### src/rtl/fill_score_tracker.sv
// fill_score_tracker: per-frame shaded-pixel percentage via a restoring divider, with a sticky win flag.
// Define WIN_CONFIRM_EN to require two consecutive qualifying frames before game_win asserts.
module fill_score_tracker #(
  parameter int FIELD_PIXELS = 786432,
  parameter int CNT_W        = 20,
  parameter int WIN_PERCENT  = 75
) (
  input  logic       clk_65M,
  input  logic       clear,
  input  logic       frame_start,
  input  logic       pix_valid,
  input  logic       pix_shaded,
  input  logic       game_on,
  output logic [6:0] score,
  output logic       score_valid,
  output logic       busy,
  output logic       game_win,
  output logic       frame_overrun
);
  localparam int DW = 27;
  localparam int RW = $clog2(FIELD_PIXELS + 1) + 1;
  localparam logic [RW-1:0] DIV = RW'(FIELD_PIXELS);
  typedef enum logic [1:0] {ACCUM, DIVIDE, UPDATE} state_t;
  state_t          state_q;
  logic [CNT_W-1:0] cnt_q, snap_q;
  logic [DW-1:0]   dvd, quot_q, quot_d;
  logic [RW-2:0]   rem_q;
  logic [RW-1:0]   rem_sh;
  logic [4:0]      idx_q;
  logic [6:0]      score_d;
  logic            hit, ge, qual;
`ifdef WIN_CONFIRM_EN
  logic            pend_q;
`endif
  assign hit = pix_valid & pix_shaded;
  // snapshot stays frozen while dividing, so the dividend needs no register
  assign dvd = (DW'(snap_q) << 6) + (DW'(snap_q) << 5) + (DW'(snap_q) << 2);
  assign rem_sh = {rem_q, dvd[idx_q]};
  assign ge = rem_sh >= DIV;
  assign quot_d = quot_q | (DW'(ge) << idx_q);
  assign score_d = quot_d > DW'(100) ? 7'd100 : quot_d[6:0];
  assign qual = game_on && score >= 7'(WIN_PERCENT);
  always_ff @(posedge clk_65M or posedge clear) begin
    if (clear) begin
      state_q       <= ACCUM;
      cnt_q         <= '0;
      snap_q        <= '0;
      quot_q        <= '0;
      rem_q         <= '0;
      idx_q         <= '0;
      score         <= '0;
      score_valid   <= 1'b0;
      busy          <= 1'b0;
      game_win      <= 1'b0;
      frame_overrun <= 1'b0;
`ifdef WIN_CONFIRM_EN
      pend_q        <= 1'b0;
`endif
    end else begin
      score_valid <= 1'b0;
      if (frame_start) cnt_q <= CNT_W'(hit);
      else if (hit && cnt_q != '1) cnt_q <= cnt_q + 1'b1;
      if (frame_start && state_q != ACCUM) frame_overrun <= 1'b1;
      case (state_q)
        ACCUM: if (frame_start) begin
          snap_q  <= cnt_q;
          quot_q  <= '0;
          rem_q   <= '0;
          idx_q   <= 5'd26;
          busy    <= 1'b1;
          state_q <= DIVIDE;
        end
        DIVIDE: begin
          rem_q  <= ge ? (RW-1)'(rem_sh - DIV) : rem_sh[RW-2:0];
          quot_q <= quot_d;
          idx_q  <= idx_q - 1'b1;
          if (idx_q == 5'd0) begin
            score       <= score_d;
            score_valid <= 1'b1;
            busy        <= 1'b0;
            state_q     <= UPDATE;
          end
        end
        default: begin
`ifdef WIN_CONFIRM_EN
          pend_q <= qual;
          if (qual && pend_q) game_win <= 1'b1;
`else
          if (qual) game_win <= 1'b1;
`endif
          state_q <= ACCUM;
        end
      endcase
    end
  end
endmodule

### config.mk
export PLATFORM = ihp-sg13g2
export DESIGN_NAME = fill_score_tracker
export DESIGN_NICKNAME = d
export VERILOG_FILES = /design/src/rtl/fill_score_tracker.sv
export SDC_FILE = /design/constraint.sdc
export NUM_CORES = 1
export LEC_CHECK = 0
export BUFFER_PORTS_ARGS = -buffer_cell sg13g2_buf_2
export CORE_ASPECT_RATIO = 0.5
export CORE_MARGIN = 24
export CORE_UTILIZATION = 60
export CTS_CLUSTER_DIAMETER = 150
export DETAILED_ROUTE_END_ITERATION = 6
export PLACE_DENSITY = 0.79
export SLEW_MARGIN = 15
export SYNTH_ARGS = -nofsm -noshare
export SYNTH_HDL_FRONTEND = slang
export SYNTH_SLANG_ARGS = --single-unit
### constraint.sdc
create_clock -name clk_65M -period 2.6 [get_ports clk_65M]
set_input_delay 0.13 -clock clk_65M [delete_from_list [all_inputs] [get_ports clk_65M]]
set_output_delay 0.13 -clock clk_65M [all_outputs]
set_load 0.02 [all_outputs]
==> flow_summary_export.csv, run 1 <==
group,metric,value,unit
sta,slew-limit-headroom,0.7714,
logic_synthesis,yosys_warnings,1,
worst_setup_path,cp-end-kind,"flop",
place,place_hpwl,21080,um
logic_synthesis,syn_area_per_cell,13.38,um^2
die,start_util,0.6150,
status,violations,"fanout limit",
hold_path,min_from,"game_on",
pwr,p_per_area,372.0,nW/um^2
pwr,total_power,5.652,mW
sta,drv_fanout,1,
global_routing,grt_max_degree,17,
cells_and_area,area_growth,7.829,%
worst_setup_path,rr_startpoint,"snap_q[4]",
cts,cts_max_level,4,
worst_setup_path,critPathKind,"flop to flop",
worst_setup_path,crit_top_cell,"a21oi_1",
drt,drt-total-wl,27680,um
global_routing,grt_pass1_vias,7444,
worst_setup_path,path_max_fanout,8,
worst_setup_path,setup.worst_path.start_class,"flop",
cts,clock-sinks,105,
worst_setup_path,critPathMaxStageDelay,0.25,ns
die,fp.dieArea,41390,um^2
global_routing,grt_pass1_wl,45600,um
sta,tightest_slew,0.5731,ns
sta,tns,0,ns
worst_setup_path,path_buf_inv,3,
die,coreArea,22910,um^2
worst_setup_path,worstPathCellList,"buf_1 -> buf_1 -> a21o_1 -> a21oi_1 -> or4_1 -> a221oi_1 -> buf_2 -> a21o_1 -> a21oi_1 -> nor2b_2 -> mux2_1 -> a22oi_1 -> or2_1 -> a21oi_1 -> a221oi_1",
drt,drc,0,
drt,wl_metal4,1482,um
cells_and_area,finalNetCount,1130,
logic_synthesis,synth_area,14090,um^2
worst_setup_path,critPathSlowestCell,"dfrbpq_1",
status,status,"complete, but fails checks",
drt,vias,7729,
logic_synthesis,synth.yosys.seq_area_share,0.3651,
cts,clk_pin_slew,0.03,ns
sta,slew_violations,0,
cells_and_area,n_antenna_cell,0,
pwr,ir_drop,11.07,mV
drt,wl_per_cell,24.52,um
cts,clock_latency,0.30,ns
global_routing,grt-ovfl-total,0,
die,die_h,156.4,um
cts,cts_root_buf,"buf_8",
die,die_w,264.7,um
cells_and_area,drive_gt1_frac,0.03809,
die,tapCellCount,0,
drt,ant_nets,0,
cts,cts_tree,"done",
sta,setup_viol,0,
sta,timing.fmax,411.9,MHz
worst_setup_path,worstPathRequired,2.75,ns
cts,clockBufferDepth,2,
drt,wl_metal2,13700,um
sta,finalClockSkew,0.005800,ns
logic_synthesis,netlist_instances,1053,
logic_synthesis,ys_ff_latch,105,
cts,cts_inserted_buffers,17,
worst_setup_path,crit_family,"compound AO/OA/AOI/OAI gates",
pwr,power.leakage,568.2,nW
sta,period_share,0.9337,
cells_and_area,instances_no_fill,1129,
drt,drt_iter0_markers,570,
die,num_rows,28,
sta,post-route-min-period,2.428,ns
drt,vias_per_cell,6.846,
cells_and_area,utilization,0.6631,
sta,final_hold_viol_count,0,
hold_path,hold_class,"input port to flop",
place,numPortBuffers,16,
drt,drtPass1Iterations,5,
run,drv_cap,0,
place,placed_cells,1100,
logic_synthesis,synth_nets,1059,
worst_setup_path,crit_start,"snap_q[4]",
die,ios,17,
drt,wl_metal3,12450,um
logic_synthesis,ys_types,31,
global_routing,grt_usage,0.08959,
place,place.gp.congestion,0.5211,
global_routing,antenna_found_initial,0,
worst_setup_path,worst-endpoint-arrival,2.58,ns
-- flip-flops by register name, summed over array words and instances, names as in the netlist --
name and cells:
quot_q 27, frame_overrun 1, state_q 2, rem_q 20, cnt_q 20, game_win 1
snap_q 20, score 7, busy 1, idx_q 5, score_valid 1
-- repair_timing --
item	in CTS	in global routing
endpoints found under the hold margin	0	0
setup buffers	0	5
gates resized for setup	0	1
hold buffers	0	0
endpoints found under the setup margin	0	1
-- per-stage QoR --
step / instance area, um^2 / setup slack, ns / hold slack [ns]
after floorplan: 14090 / 0.4570 / 0.2451
after global placement: 14360 / 0.2600 / 0.2692
after detailed placement: 14360 / 0.1518 / 0.2762
after CTS: 15150 / 0.1410 / 0.001246
after global routing: 15190 / -0.03038 / 0.009044
final: 15190 / 0.1723 / 0.02074
-- cell usage in the layout (no fill, tap or decap), types with 25 or more instances in the layout --
cell | Yosys | routed
buf_1 | 67 | 121
o21ai_1 | 116 | 116
nand2_1 | 109 | 109
nor2_1 | 105 | 105
dfrbpq_1 | 105 | 104
a21oi_1 | 90 | 90
inv_1 | 61 | 68
xnor2_1 | 45 | 45
a22oi_1 | 42 | 42
nand3_1 | 31 | 31
nor3_1 | 26 | 26
xor2_1 | 26 | 26
nand2b_1 | 25 | 25
a21o_1 | 25 | 25
-- final timing paths --
kind	slack [ns]	depth (start not counted)	end
max reg2reg	0.17	15	rem_q[0]
min	0.02	3	game_win
max	0.17	15	rem_q[0]
max in group asynchronous	1.64	5	rem_q[5]
min reg2reg	0.28	2	quot_q[10]
min in group asynchronous	0.18	2	quot_q[21]
-- synthesized netlist by cell type, drive strengths merged --
cell / number / area, um^2
nand2b: 25 / 226.8
a22oi: 42 / 455.6
nand4: 16 / 174.2
nand2: 109 / 791.1
nor2b: 23 / 212.3
nand3: 31 / 281.2
or3: 4 / 50.80
nor4: 15 / 163.3
buf: 92 / 772.9
and3: 5 / 63.50
xnor2: 45 / 653.2
nand3b: 3 / 38.10
o21ai: 116 / 1052
a21oi: 91 / 831.0
or2: 13 / 117.9
dfrbpq: 105 / 5144
or4: 2 / 29.03
and4: 6 / 87.09
a21o: 25 / 317.5
and2: 23 / 208.7
mux2: 20 / 362.9
xor2: 26 / 377.4
inv: 61 / 332.0
a221oi: 24 / 348.4
nor2: 105 / 762.0
nor3: 26 / 235.9
-- cells by family (layout without fill, tap and decap cells) --
| group | after synthesis | count (layout) | synth area share |
|---|---|---|---|
| AOI/OAI and AO/OA | 298 | 298 | 0.2133 |
| xor gates and xnor gates | 71 | 71 | 0.07315 |
| buffers and inverters | 153 | 229 | 0.07843 |
| DFF | 105 | 105 | 0.3651 |
| muxes | 20 | 20 | 0.02576 |
| and+or+nand+nor | 406 | 406 | 0.2443 |
-- cell type report --
type	instances	area, um^2
sequential	105	5146
multi-input combinational	795	7842
timing repair buffer	144	1087
clock buffer	17	749.3
inverter	61	332.0
fill	1125	7718
clock inverter	7	38.10
-- tightest hold or removal path: stages --
cell and delay [ns]:
buf_2 0.06, nand3_1 0.04, o21ai_1 0.05
-- power breakdown --
group	internal (mW)	switching, mW
Clock	0.929	0.467
Sequential	2.65	0.164
Combinational	0.509	0.930
Total	4.09	1.56
-- metal layers --
layer,vias up,global-route usage,part of all wire
Metal4,7,0.002994,0.054
Metal1,3843,-,-
Metal2,3589,0.2219,0.49
Metal3,290,0.1424,0.45
Metal5,-,0.0005007,0.0018
Note: power is estimated with default switching activity, not from simulation.
==> inputs of run 2 (changes only) <==
--- a/config.mk
+++ b/config.mk
@@ -5,13 +5,14 @@
 export SDC_FILE = /design/constraint.sdc
 export NUM_CORES = 1
 export LEC_CHECK = 0
+export ABC_AREA = 1
 export BUFFER_PORTS_ARGS = -buffer_cell sg13g2_buf_2
 export CORE_ASPECT_RATIO = 0.5
 export CORE_MARGIN = 24
 export CORE_UTILIZATION = 60
 export CTS_CLUSTER_DIAMETER = 150
 export DETAILED_ROUTE_END_ITERATION = 6
-export PLACE_DENSITY = 0.79
+export PLACE_DENSITY = 0.8
 export SLEW_MARGIN = 15
 export SYNTH_ARGS = -nofsm -noshare
 export SYNTH_HDL_FRONTEND = slang
==> flow_summary_export.csv, run 2 <==
group,metric,value,unit
hold_path,hold_class,"input port to flop",
global_routing,grt-ovfl-total,0,
drt,vias_per_cell,6.153,
pwr,pwr-share-seq,0.514,
cells_and_area,n_antenna_cell,0,
cts,clockBufferDepth,2,
sta,rsz0062_at_grt,"yes",
cells_and_area,area_growth,10.19,%
sta,slew-limit-headroom,0.8074,
drt,drt_iter0_markers,344,
global_routing,antenna_found_initial,0,
pwr,p_sw,1.462,mW
cts,clock-sinks,105,
sta,tightest_slew,0.4828,ns
die,die_w,241.2,um
global_routing,grt_pass1_vias,5412,
worst_setup_path,r2r_cells,31,
place,place.gp.congestion,0.4823,
cells_and_area,final_cell_mix,"nand2_1, dfrbpq_1, nor2_1",
worst_setup_path,cp-end-kind,"flop",
cells_and_area,largest-register,"quot_q",
drt,drt-total-wl,18840,um
cells_and_area,final_common_cell,"nand2_1",
logic_synthesis,yosys.area.top_type,"dfrbpq_1",
die,start_util,0.6395,
logic_synthesis,synth_top_area_share,0.4595,
global_routing,top_usage_layer,"Metal2",
worst_setup_path,crit_family,"simple AND/OR/NAND/NOR gates",
logic_synthesis,ys_ff_latch,105,
worst_setup_path,path_max_fanout,5,
hold_path,hold_depth,3,
cells_and_area,multi_input_area,5235,um^2
pwr,internal_power,4.057,mW
global_routing,grt_usage,0.07373,
pwr,combPwrFrac,0.234,
worst_setup_path,critPathMaxStageDelay,0.22,ns
sta,worst_slack,0.1620,ns
run,drv_cap,0,
die,ios,17,
die,num_rows,24,
global_routing,grt_use_metal4,0,
cts,clk_pin_slew,0.03,ns
die,tapCellCount,0,
logic_synthesis,synth_common_cells,"nand2_1, dfrbpq_1, nor2_1",
cells_and_area,nFillCells,838,
die,coreArea,17510,um^2
worst_setup_path,critPathKind,"flop to flop",
sta,finalClockSkew,0.004774,ns
logic_synthesis,synth_nets,815,
drt,drtPass1Iterations,4,
worst_setup_path,path_buf_inv,1,
worst_setup_path,reg2reg_to,"rem_q[0]",
global_routing,use_metal2,0.1799,
worst_setup_path,crit_top_cell,"nand2_2",
cells_and_area,largest_reg_flops,27,
drt,drc,0,
cts,cts_inserted_buffers,17,
worst_setup_path,critPathSlowestCell,"dfrbpq_2",
cts,cts_root_buf,"buf_8",
cells_and_area,drive_gt1_frac,0.08854,
sta,period_share,0.9377,
pwr,switching_share,0.2649,
sta,timing.fmax,410.2,MHz
pwr,power.leakage,394.2,nW
logic_synthesis,synth_flop_cell,"dfrbpq_1",
logic_synthesis,ys_types,32,
logic_synthesis,yosys_warnings,1,
cells_and_area,seq_area,5155,um^2
cts,cts_tree,"done",
drt,vias,5421,
logic_synthesis,synthTopCellsByArea,"dfrbpq_1, a21oi_1, nand2_1",
cts,cts_max_level,4,
die,fp.dieArea,34870,um^2
sta,hold_slack,0.04127,ns
cts,clock_latency,0.30,ns
cells_and_area,finalNetCount,882,
worst_setup_path,rr_startpoint,"snap_q[1]",
logic_synthesis,synth_area,11190,um^2
place,numPortBuffers,16,
sta,final_hold_viol_count,0,
hold_path,min_from,"game_on",
global_routing,metal3_usage,0.1209,
logic_synthesis,yosysMostFrequentCell,"nand2_1",
status,violations,"fanout limit",
worst_setup_path,setup.worst_path.start_class,"flop",
sta,slew_violations,0,
place,place_ws,0.09789,ns
pwr,p_clk_frac,0.252,
global_routing,grt_max_degree,17,
logic_synthesis,synth.yosys.seq_area_share,0.4595,
sta,post-route-min-period,2.438,ns
logic_synthesis,netlist_instances,809,
pwr,ir_drop,7.008,mV
drt,wl_per_cell,21.39,um
worst_setup_path,rrSetupSlack,0.16,ns
logic_synthesis,syn_area_per_cell,13.84,um^2
worst_setup_path,worst-endpoint-arrival,2.61,ns
sta,setup_viol,0,
hold_path,holdPathEnd,"game_win",
pwr,p_per_area,447.4,nW/um^2
status,status,"complete, but fails checks",
global_routing,grt_pass1_wl,31820,um
sta,drv_fanout,1,
die,die_h,144.6,um
worst_setup_path,worstPathRequired,2.78,ns
drt,ant_nets,0,
place,place_hpwl,14620,um
==> run 2: area by class of cell <==
| cell class | count | area share |
|---|---|---|
| Clock buffer | 17 | 0.06074 |
| Clock inverter | 7 | 0.003089 |
| Inverter | 87 | 0.04030 |
| Multi-Input combinational cell | 580 | 0.4243 |
| Sequential cell | 105 | 0.4179 |
| Timing Repair Buffer | 85 | 0.05368 |
==> run 2: cells by family (layout without fill, tap and decap cells) <==
family,Yosys count,after routing,share of synthesized area
AND/OR/NAND/NOR,365,365,0.2725
AO/OA/AOI/OAI,181,181,0.1491
buffers and inverters,124,196,0.07488
flip-flops,105,105,0.4595
XOR/XNOR,34,34,0.04409
==> run 2: metal layers <==
metal	part of all wire	routed length (um)
Metal2	0.52	9846
Metal3	0.45	8456
Metal4	0.029	539
Metal5	0	0
==> run 2: worst max-delay path by stage <==
stage                     cells after the start       from       end  slack [ns]
after floorplan                              33  snap_q[0]  rem_q[0]        0.40
after global placement                       32  snap_q[0]  rem_q[0]        0.25
after detailed placement                     32  snap_q[0]  rem_q[0]         0.1
after CTS                                    32  snap_q[0]  rem_q[0]        0.07
after global routing                         32  snap_q[1]  rem_q[0]       -0.08
final                                        31  snap_q[1]  rem_q[0]        0.16
==> run 2: worst register-to-register path: cells and delay by family, from the launching register on <==
| family | cells | stage delay, ns |
|---|---|---|
| and+or+nand+nor | 29 | 2.00 |
| AOI/OAI and AO/OA | 1 | 0.08 |
| buffers and inverters | 1 | 0.04 |
| DFF | 1 | 0.22 |
==> run 2: through the flow <==
step                power [mW]  cell area [um^2]  TNS (ns)  std cells    util
finish                   5.520             12340         0        881  0.7047
global route             5.800             12340  -0.08060        881  0.7047
CTS                      5.510             12210         0        869  0.6975
detailed placement       4.105             11410         0        844  0.6515
global placement         4.057             11390         0        842  0.6507
floorplan                3.761             11190         0        809       -
==> run 2: power by group through the flow <==
| stage | clock network [mW] | logic (mW) | registers (mW) |
|---|---|---|---|
| global placement | 0 | 1.21 | 2.84 |
| detailed placement | 0 | 1.25 | 2.86 |
| finish | 1.39 | 1.29 | 2.84 |
| floorplan | 0 | 0.956 | 2.80 |
| global route | 1.48 | 1.46 | 2.87 |
| CTS | 1.41 | 1.26 | 2.84 |
==> run 2: what timing repair did <==
item                                   in CTS  in global routing
resized for setup                           0                 15
setup buffers                               0                 12
setup endpoints to repair                   0                  1
endpoints found under the hold margin       1                  0
hold buffers                                1                  0
